<file path="config.mk">
export PLATFORM = asap7
export DESIGN_NAME = fu_wb_buffer
export DESIGN_NICKNAME = d
export VERILOG_FILES = /design/src/rtl/fu_wb_pkg.sv /design/src/rtl/fu_wb_fifo.sv /design/src/rtl/fu_wb_buffer.sv
export SDC_FILE = /design/constraint.sdc
export NUM_CORES = 1
export LEC_CHECK = 0
export BUFFER_PORTS_ARGS = -buffer_cell BUFx3_ASAP7_75t_R
export CAP_MARGIN = 20
export CORE_ASPECT_RATIO = 1.2
export CORE_MARGIN = 2
export CORE_UTILIZATION = 40
export CORNER = WC
export CTS_BUF_LIST = BUFx8_ASAP7_75t_R BUFx16f_ASAP7_75t_R
export DETAILED_ROUTE_END_ITERATION = 8
export GPL_ROUTABILITY_DRIVEN = 0
export MAX_ROUTING_LAYER = M5
export PLACE_DENSITY = 0.69
export SYNTH_ARGS = -nofsm -noshare
export SYNTH_HDL_FRONTEND = slang
export SYNTH_SLANG_ARGS = --single-unit
</file>
<file path="constraint.sdc">
# times in ps, capacitances in fF
create_clock -name clk -period 650 [get_ports clk]
set_clock_uncertainty 20 [all_clocks]
set_input_delay 130 -clock clk [delete_from_list [all_inputs] [get_ports clk]]
set_output_delay 130 -clock clk [all_outputs]
set_load 1 [all_outputs]
</file>
<file path="src/rtl/fu_wb_pkg.sv">
// fu_wb_pkg: shared constants and the writeback entry layout for fu_wb_buffer
package fu_wb_pkg;
  localparam int DEPTH_DEF  = 4;
  localparam int NOUT_DEF   = 3;
  localparam int DATA_W_DEF = 64;
  localparam int PRN_W_DEF  = 7;
  localparam int ID_W_DEF   = 6;
  localparam int FLAG_SLOT  = 2;
  typedef struct packed {
    logic [ID_W_DEF-1:0]                  inst_id;
    logic [NOUT_DEF-1:0][PRN_W_DEF-1:0]   prn;
    logic [NOUT_DEF-1:0][DATA_W_DEF-1:0]  data;
    logic [NOUT_DEF-1:0]                  data_valid;
  } wb_entry_t;
endpackage

</file>
<file path="src/rtl/fu_wb_fifo.sv">
// fu_wb_fifo: DEPTH-entry FIFO storage with wrapping pointers and occupancy count
// Ports: push/wdata write at the tail, pop retires the head shown on rdata,
// count is current occupancy, full/empty decode it. Callers must not push
// when full without a pop, nor pop when empty.
module fu_wb_fifo #(
  parameter int DEPTH = 4,
  parameter int W     = 8
) (
  input  logic                     clk,
  input  logic                     rst,
  input  logic                     push,
  input  logic                     pop,
  input  logic [W-1:0]             wdata,
  output logic [W-1:0]             rdata,
  output logic [$clog2(DEPTH):0]   count,
  output logic                     full,
  output logic                     empty
);
  localparam int AW = $clog2(DEPTH);
  localparam int CW = AW + 1;
  logic [W-1:0]  mem_q [DEPTH];
  logic [AW-1:0] wr_q, wr_d, rd_q, rd_d;
  logic [CW-1:0] cnt_q, cnt_d;
  always_comb begin
    wr_d  = push ? wr_q + AW'(1) : wr_q;
    rd_d  = pop ? rd_q + AW'(1) : rd_q;
    cnt_d = cnt_q + CW'(push) - CW'(pop);
  end
  always_ff @(posedge clk) begin
    if (rst) begin
      wr_q  <= '0;
      rd_q  <= '0;
      cnt_q <= '0;
    end else begin
      wr_q  <= wr_d;
      rd_q  <= rd_d;
      cnt_q <= cnt_d;
    end
  end
  always_ff @(posedge clk) if (push) mem_q[wr_q] <= wdata;
  assign rdata = mem_q[rd_q];
  assign count = cnt_q;
  assign full  = cnt_q == CW'(DEPTH);
  assign empty = cnt_q == '0;
endmodule

</file>
<file path="src/rtl/fu_wb_buffer.sv">
// fu_wb_buffer: buffers FU results and drains them to writeback with a valid/ready handshake
// Inputs in_* carry one registered FU result per cycle; wb_* present the FIFO head
// to the writeback arbiter; fu_ready is the issue credit; count is occupancy;
// overflow_err is sticky when a result had to be dropped.
// Define FU_WB_BYPASS_EN to let a result reach wb_* in its arrival cycle when empty.
module fu_wb_buffer import fu_wb_pkg::*; #(
  parameter int DEPTH  = DEPTH_DEF,
  parameter int NOUT   = NOUT_DEF,
  parameter int DATA_W = DATA_W_DEF,
  parameter int PRN_W  = PRN_W_DEF,
  parameter int ID_W   = ID_W_DEF
) (
  input  logic                     clk,
  input  logic                     rst,
  input  logic                     in_valid,
  input  logic [ID_W-1:0]          in_inst_id,
  input  logic [NOUT*PRN_W-1:0]    in_prn,
  input  logic [NOUT*DATA_W-1:0]   in_data,
  input  logic [NOUT-1:0]          in_data_valid,
  output logic                     fu_ready,
  output logic                     wb_valid,
  input  logic                     wb_ready,
  output logic [ID_W-1:0]          wb_inst_id,
  output logic [NOUT*PRN_W-1:0]    wb_prn,
  output logic [NOUT*DATA_W-1:0]   wb_data,
  output logic [NOUT-1:0]          wb_data_valid,
  output logic [$clog2(DEPTH):0]   count,
  output logic                     overflow_err
);
  localparam int W  = ID_W + NOUT * (PRN_W + DATA_W + 1);
  localparam int CW = $clog2(DEPTH) + 1;
  localparam logic [CW:0] LIM = (CW+1)'(DEPTH - 1);
  logic [W-1:0] in_e, head, out_e;
  logic         push, pop, full, empty, ovf_q, ovf_d;
  logic [CW:0]  need;
  assign in_e = {in_inst_id, in_prn, in_data, in_data_valid};
  fu_wb_fifo #(.DEPTH(DEPTH), .W(W)) u_fifo (
    .clk   (clk),
    .rst   (rst),
    .push  (push),
    .pop   (pop),
    .wdata (in_e),
    .rdata (head),
    .count (count),
    .full  (full),
    .empty (empty)
  );
  always_comb begin
    pop  = !rst && !empty && wb_ready;
    need = {1'b0, count} + (CW+1)'(in_valid);
    // pops are not credited so the credit depends only on count and in_valid
    fu_ready = !rst && need <= LIM;
    ovf_d    = ovf_q | (in_valid && full && !pop);
`ifdef FU_WB_BYPASS_EN
    wb_valid = !rst && (!empty || in_valid);
    out_e    = empty ? in_e : head;
    // a bypassed result accepted in its arrival cycle never occupies a slot
    push     = in_valid && (!full || pop) && !(empty && wb_ready);
`else
    wb_valid = !rst && !empty;
    out_e    = head;
    push     = in_valid && (!full || pop);
`endif
  end
  always_ff @(posedge clk) ovf_q <= rst ? 1'b0 : ovf_d;
  assign {wb_inst_id, wb_prn, wb_data, wb_data_valid} = out_e;
  assign overflow_err = ovf_q;
endmodule

</file>
Word-level counts from Yosys, hierarchy flattened
Memories as Yosys holds them, arrays and structs flattened. A register that Yosys moved wholly into a read port is not among the register bits.
Index checks and enable logic that the tools add are counted.
{"block": "totals", "romBits": 0, "latchBits": 0, "inputBits": 226, "mem_count": 1, "register_bits": 8, "mem_bits_rw": 888, "elab_cells": 29}
{"name": "u_fifo.mem_q", "words": 4, "width": 222, "read_ports": 1, "rd_ports_with_merged_regs": 1, "wr": 1, "line": "fu_wb_fifo.sv:21", "text": "logic [W-1:0] mem_q [DEPTH];"}
{"block": "op_classes", "addsub": 5, "n_lt_le_gt_ge": 1, "reduce_logical": 12, "n_eq_ne": 1, "shifts": 0, "div": 0, "mux": 4, "n_bitwise": 1, "multipliers": 0}
{"operator": "1-bit logical AND", "n": 6}
{"operator": "2-bit by 1-bit adder with 2-bit output, second input constant", "n": 2}
{"operator": "3-bit by 1-bit adder with 4-bit output", "n": 1}
{"operator": "4-bit by 2-bit less-or-equal comparator with 1-bit output, second input constant", "n": 1}
{"operator": "1-bit zero test", "n": 4}
{"operator": "2-bit 2-to-1 mux", "n": 2}
{"operator": "3-bit by 1-bit adder with 3-bit output", "n": 1}
{"operator": "3-bit == test, second input constant", "n": 1}
{"operator": "3-bit zero test", "n": 1}
{"operator": "3-bit by 1-bit subtractor with 3-bit output", "n": 1}
{"operator": "1-bit 2-to-1 mux", "n": 2}
{"operator": "1-bit logical OR", "n": 1}
{"operator": "1-bit bitwise OR", "n": 1}

Longest topological paths before layout
Gate-level depths: netlist of run 1.
{"block": "depth", "word_depth": 8, "ltp_mapped": 10}

Modules after synthesis
A second synthesis of run 1 with hierarchy kept.
{"block": "unflattened", "hier_cells": 5186, "area_unflattened_um2": 613.905}
{"module": "fu_wb_fifo", "instances": 1, "area_each_um2": 612.608, "seq_area_each_um2": 261.565, "cells_each": 5173}
{"module": "fu_wb_buffer", "instances": 1, "area_each_um2": 1.298, "seq_area_each_um2": 0.292, "cells_each": 13}

Least setup slack after synthesis of run 1
OpenSTA, ideal clock, no wires.
{"block": "synth_path", "path_kind": "input-to-reg", "from": "input port rst", "to": "register u_fifo.cnt_q[2] (netlist: u_fifo.count[2])", "t_arrival_ps": 548.0, "required_time_ps": 602.0, "slack_ps": 54.0, "setup_time_ps": 28.0, "path_stages": 10, "path_buffers": 3, "path_cell_list": "BUFx3 > INVx4 > AO211x2 > BUFx2 > BUFx2 > AND3x1 > FAx1 > XNOR2x2 > XNOR2x2 > AND2x2"}
{"block": "synth_via", "elab_chain_len": 7}
{"element": "start, declared", "line": "fu_wb_buffer.sv:14", "text": "input logic rst,"}
{"element": "1-bit zero test", "line": "fu_wb_buffer.sv:49", "text": "pop = !rst && !empty && wb_ready;"}
{"element": "1-bit logical AND (2 in series)", "line": "fu_wb_buffer.sv:49"}
{"element": "1-bit logical OR", "line": "fu_wb_buffer.sv:62", "text": "push = in_valid && (!full || pop);"}
{"element": "1-bit logical AND", "line": "fu_wb_buffer.sv:62"}
{"element": "3-bit by 1-bit adder with 3-bit output", "line": "fu_wb_fifo.sv:27", "text": "cnt_d = cnt_q + CW'(push) - CW'(pop);"}
{"element": "3-bit by 1-bit subtractor with 3-bit output", "line": "fu_wb_fifo.sv:27"}
{"element": "end signal, assigned", "line": "fu_wb_fifo.sv:37", "text": "cnt_q <= cnt_d;"}
{"element": "end, declared", "line": "fu_wb_fifo.sv:23", "text": "logic [CW-1:0] cnt_q, cnt_d;"}
Several ways; a longest one is shown, not always the timed one.
A chain may end at the register's enable or synchronous reset.

==> reports/results.ini, run 1 <==
[outcome]
status = complete, but fails checks
failed_checks = negative setup slack

[cells_and_area]
fin_area_um2 = 690
drive_gt1_share_pct = 25.4
n_antenna_cell = 0
nets = 5904
fin_util_pct = 46.4
syn2layout_area_growth_pct = 14.7
fin_cells = 6108

[worst_setup_path]
arrival_ps = 558
crit_type = reg -> out
required_ps = 500
end_kind = output pin
start_kind = register
crit_fanout = 20

[routing]
antenna_left = 0
routedWlPerCell_um = 2.68
wl_m4_um = 2390
vias_per_cell = 7.65
vias = 46700
dr.pass1.iters = 4
drcViolationCount = 0
drt_wl_total_um = 16300
wl_m2_um = 6390
wl_m3_um = 7200
routed.top_layer = M5
first_iter_violations = 1122

[yosys]
synth-seq-cells = 898
ys_seq_area_share_pct = 43.5
yosysWarningCount = 1
syn_nets = 5400
synthCells = 5173
yosysUniqueCellTypes = 24
avgSynthCellArea_um2 = 0.116
syn_area_um2 = 602

[power_and_ir_drop]
p_comb_share_pct = 36.9
power.leakage_nw = 8920
p_sw_share_pct = 30.0
p_int_mw = 4.07
clkPwrFrac_pct = 16.0
total_power_mw = 5.82
power_switching_mw = 1.74
sequentialPowerShare_pct = 47.1
power_density_nw_per_um2 = 8440
vdd_drop_max_mv = 2.78

[timing]
period_share_pct = 109
worstMarginPinSlew_ps = 299
final.setup.tns_ps = -8445
holdWs_ps = 19.3
finalSetupViolCount = 222
slew_violations = 0
setup_ws_ps = -58.3
max_clock_freq_mhz = 1410
rsz0062_at_grt = true
max_slew_margin_pct = 6.53
fin_crit_ps = 708
hold_viol = 0

[grt]
grt_pass1_vias = 41600
grt_remaining_overflow = 0
grt_pass1_wl_um = 24100
grt_max_degree = 80
grt_use_total_pct = 13.3

[floorplan]
ios = 454
fp.dieW_um = 39.4
initial_core_util_pct = 40.4
die_h_um = 46.5
core_um2 = 1490
dieArea_um2 = 1830
num_rows = 156

[clocking]
cts_tree = built
numClockSinks = 898
clkTransAtPathRegs_ps = 25
cts_made_buffers = 50
h-tree-depth = 2
clockBufferDepth = 3
clk_latency_ps = 158
root_buffer = BUFx8

[place]
post_dp_cell_area_um2 = 637
place_hpwl_um = 10000
dp_slack_ps = 63.4
portBuffers = 453
place_inst = 5733

[hold_path]
hold_class = in -> reg

[job]
max-cap-violations = 0

-- path summary, 6_finish.rpt --
path | start | to | slack (ps) | cells past startpoint
worst max-delay path | register | wb_prn[0] | -58 | 6
worst min-delay path | rst | u_fifo.wr_q[0]$_SDFFE_PP0P_ | 19 | 4
worst max register to register | u_fifo.count[1]$_SDFF_PP0_ | u_fifo.mem_q[2][185]$_DFFE_PP_ | 62 | 6
worst min register to register | u_fifo.mem_q[0][175]$_DFFE_PP_ | u_fifo.mem_q[0][175]$_DFFE_PP_ | 77 | 2
-- cells by family (layout without fill, tap and decap cells) --
kind of cell             count (synthesis)  in the layout  share of synthesized area [%]
AND/OR/NAND/NOR                       1361           1361                           19.8
XOR/XNOR                                 5              5                          0.133
flip-flops                             898            898                           43.5
buffers and inverters                 1343           1887                           12.1
AO/OA/AOI/OAI                         1565           1565                           24.4
adder cells (fa/ha/maj)                  1              1                         0.0339
-- cell usage after synthesis --
master	number	area share, %
AND3x1	674	9.8
DFFHQNx1	898	44
BUFx2	409	5.0
OA211x2	222	4.3
NOR2x2	1	0.024
NAND2x1	228	3.3
NOR2x1	224	3.3
BUFx4f	2	0.039
OR2x2	2	0.029
OAI21x1	1	0.019
AOI21x1	2	0.039
AO211x2	1	0.039
FAx1	1	0.034
OA21x2	225	3.8
XNOR2x2	4	0.11
OR3x1	227	3.3
BUFx3	30	0.44
INVx4	1	0.015
AOI211x1	1	0.029
XOR2x2	1	0.027
AO21x1	1113	16
INVx1	897	6.5
BUFx6f	4	0.097
AND2x2	5	0.073
-- power groups by stage --
stage	clock, mW	combinational, mW	sequential [mW]
after CTS	0.940	2.14	2.75
final	0.931	2.15	2.74
after floorplan	0	1.59	2.76
after global placement	0	2.06	2.79
after detailed placement	0	2.07	2.79
after global routing	0.977	2.27	2.78
-- cell type report --
cell class	count	area [µm²]
clock buffer	62	17.4
clock inverter	30	3.46
fill	7423	798
inverter	898	39.5
multi-input combinational	2932	267
sequential	898	262
tap	391	11.4
timing repair buffer	893	88.6
timing repair inverter	4	0.335
-- cell usage in the layout (no fill, tap or decap), drive strengths merged, types with 2 or more instances in the layout --
cell type	synthesis	final
DFFHQN	898	898
AND3	674	674
BUF	445	955
OR2	2	2
OA211	222	222
OR3	227	227
NOR2	225	225
AOI21	2	2
AND2	5	5
CKINVDC	0	5
XNOR2	4	4
AO21	1113	1113
INV	898	927
OA21	225	225
NAND2	228	228
-- worst max-delay path, stage by stage (launching register included) --
cell and delay (ps):
DFFHQNx3 130, BUFx6f 45, BUFx12f 31, BUFx6f 41
OA211x2 56, AO21x1 51, BUFx3 39
-- repair_timing --
item	CTS	global route
setup buffers	22	2
pin swaps	30	14
setup endpoints to repair	222	222
hold buffers	224	0
gates cloned	27	8
endpoints found under the hold margin	676	0
resized for setup	218	30
-- metal layers --
metal | up-vias | track usage [%]
M7 | - | -
M6 | 0 | -
M2 | 25100 | 25.3
M4 | 277 | 3.77
M1 | 17900 | -
M5 | 0 | 1.50
M3 | 3385 | 19.3
-- sequential cells by signal, summed over array words and instances, names as in the netlist, named ones only --
name / cells
u_fifo.mem_q: 888
u_fifo.count: 3
u_fifo.rd_q: 2
u_fifo.wr_q: 2
overflow_err: 1
Power figures use the tool's default switching activity.
==> run 2, diff against run 1 <==
Settings changed: CORE_MARGIN 2 to unset, CORE_UTILIZATION 40 to 44, PLACE_DENSITY 0.69 to 0.73.
==> run 2 against run 1 <==
Effect of this change:
- the flow still finishes with violations (negative setup slack)
- critical path type unchanged
- setup slack got worse by 2.0 ps
- clock-buffer cell count increased by 3
- sequential power about the same
- register-to-register slack improved by 14 ps
- flip-flop and latch count unchanged
- final cell count decreased by 0.21%
- final area increased by 0.89%
- critical path depth unchanged
==> reports/results.ini, run 2 (synthesis gave the netlist of run 1 again) <==
[timing]
max_clock_freq_mhz = 1410
setup_ws_ps = -60.4
holdWs_ps = 24.1
max_slew_margin_pct = 9.65
finalSetupViolCount = 222
final.setup.tns_ps = -9146
worstMarginPinSlew_ps = 289
fin_crit_ps = 710
hold_viol = 0
slew_violations = 0
rsz0062_at_grt = true
period_share_pct = 109

[cells_and_area]
nets = 5908
n_fill_cell = 6659
syn2layout_area_growth_pct = 15.7
largest_register_ffs = 888
regMostFlops = u_fifo.mem_q
mostFrequentLayoutCells = 1,113 x AO21x1, 903 x INVx1, 896 x DFFHQNx1, 674 x AND3x1, 478 x BUFx3
fin_cells = 6095
drive_gt1_share_pct = 25.5
n_antenna_cell = 0
final_common_cell = AO21x1

[grt]
grt_pass1_vias = 41700
grt_use_total_pct = 15.7
grt_pass1_wl_um = 23600
grt_max_degree = 86
grt_remaining_overflow = 0

[place]
portBuffers = 453
place_inst = 5691
place_hpwl_um = 9430

[power_and_ir_drop]
power.leakage_nw = 9120
total_power_mw = 5.87
vdd_drop_max_mv = 2.64
power_density_nw_per_um2 = 8430

[worst_setup_path]
start_kind = register
crit_type = reg -> out
end_kind = output pin
required_ps = 500
arrival_ps = 560
crit_fanout = 8

[clocking]
cts_tree = built
clkTransAtPathRegs_ps = 26
clockBufferDepth = 3
cts_made_buffers = 51
clk_latency_ps = 157
h-tree-depth = 2
root_buffer = BUFx8
numClockSinks = 898

[routing]
first_iter_violations = 1225
dr.pass1.iters = 7
vias_per_cell = 7.76
vias = 47300
routedWlPerCell_um = 2.64
drcViolationCount = 0
antenna_left = 0
drt_wl_total_um = 16100

[job]
max-cap-violations = 0

[floorplan]
num_rows = 149
core_um2 = 1360
ios = 454
fp.dieW_um = 35.8
dieArea_um2 = 1520
initial_core_util_pct = 44.4
die_h_um = 42.5

[hold_path]
hold_class = in -> reg

[outcome]
failed_checks = negative setup slack
status = complete, but fails checks

[run 2: worst paths after layout]
kind	from	cells after the start	slack, ps	end
max	register	6	-60	wb_data[177]
min	rst	4	24	u_fifo.count[0]$_SDFF_PP0_
max reg2reg	u_fifo.count[1]$_SDFF_PP0_	6	76	u_fifo.mem_q[0][179]$_DFFE_PP_
min reg2reg	u_fifo.rd_q[1]$_SDFFE_PP0P_	2	76	register
[run 2: critical path, stage by stage (launching register included)]
cell and delay [ps]:
DFFHQNx3 130, BUFx6f 51, BUFx8 50, BUFx12f 32
OA211x2 49, AO21x1 48, BUFx3 38
[run 2: timing repair]
item / CTS / global route
endpoints found under the hold margin: 672 / 0
pin swaps: 31 / 17
hold buffers: 224 / 0
gates resized for setup: 220 / 50
setup buffers: 10 / 1
setup endpoints to repair: 222 / 222
cloned: 53 / 22
[run 2: final cells by class]
| cell class | instances | area [µm²] | share of cell area (%) |
|---|---|---|---|
| Clock buffer | 65 | 18.7 | 2.68 |
| Clock inverter | 29 | 4.17 | 0.599 |
| Inverter | 898 | 39.5 | 5.67 |
| Multi-Input combinational cell | 2932 | 268 | 38.4 |
| Sequential cell | 898 | 262 | 37.6 |
| Tap cell | 373 | 10.9 | 1.56 |
| Timing Repair Buffer | 898 | 93.2 | 13.4 |
| Timing Repair inverter | 2 | 0.175 | 0.0251 |
[run 2: report_power, final]
| group | internal [mW] | leakage [nW] | switching [mW] |
|---|---|---|---|
| registers | 2.44 | 2700 | 0.303 |
| clock network | 0.498 | 448 | 0.481 |
| logic | 1.16 | 5970 | 0.974 |
| total | 4.10 | 9120 | 1.76 |
[run 2: layer usage]
| metal | vias up | wire length [µm] | GRT usage (%) |
|---|---|---|---|
| M2 | 25500 | 6040 | 30.6 |
| M7 | - | 0 | - |
| M6 | 0 | 0 | - |
| M1 | 17900 | - | - |
| M5 | 0 | 286 | 1.52 |
| M3 | 3669 | 7290 | 23.4 |
| M4 | 270 | 2470 | 3.61 |
[run 2: through the flow]
stage                     util, %  setup WS, ps  area (µm²)
after global placement       46.8          78.1         634
after global routing         51.3         -75.8         696
after floorplan                 -          54.0         602
after detailed placement     46.8          77.4         634
final                        51.3         -60.4         696
after CTS                    51.0         -56.1         691
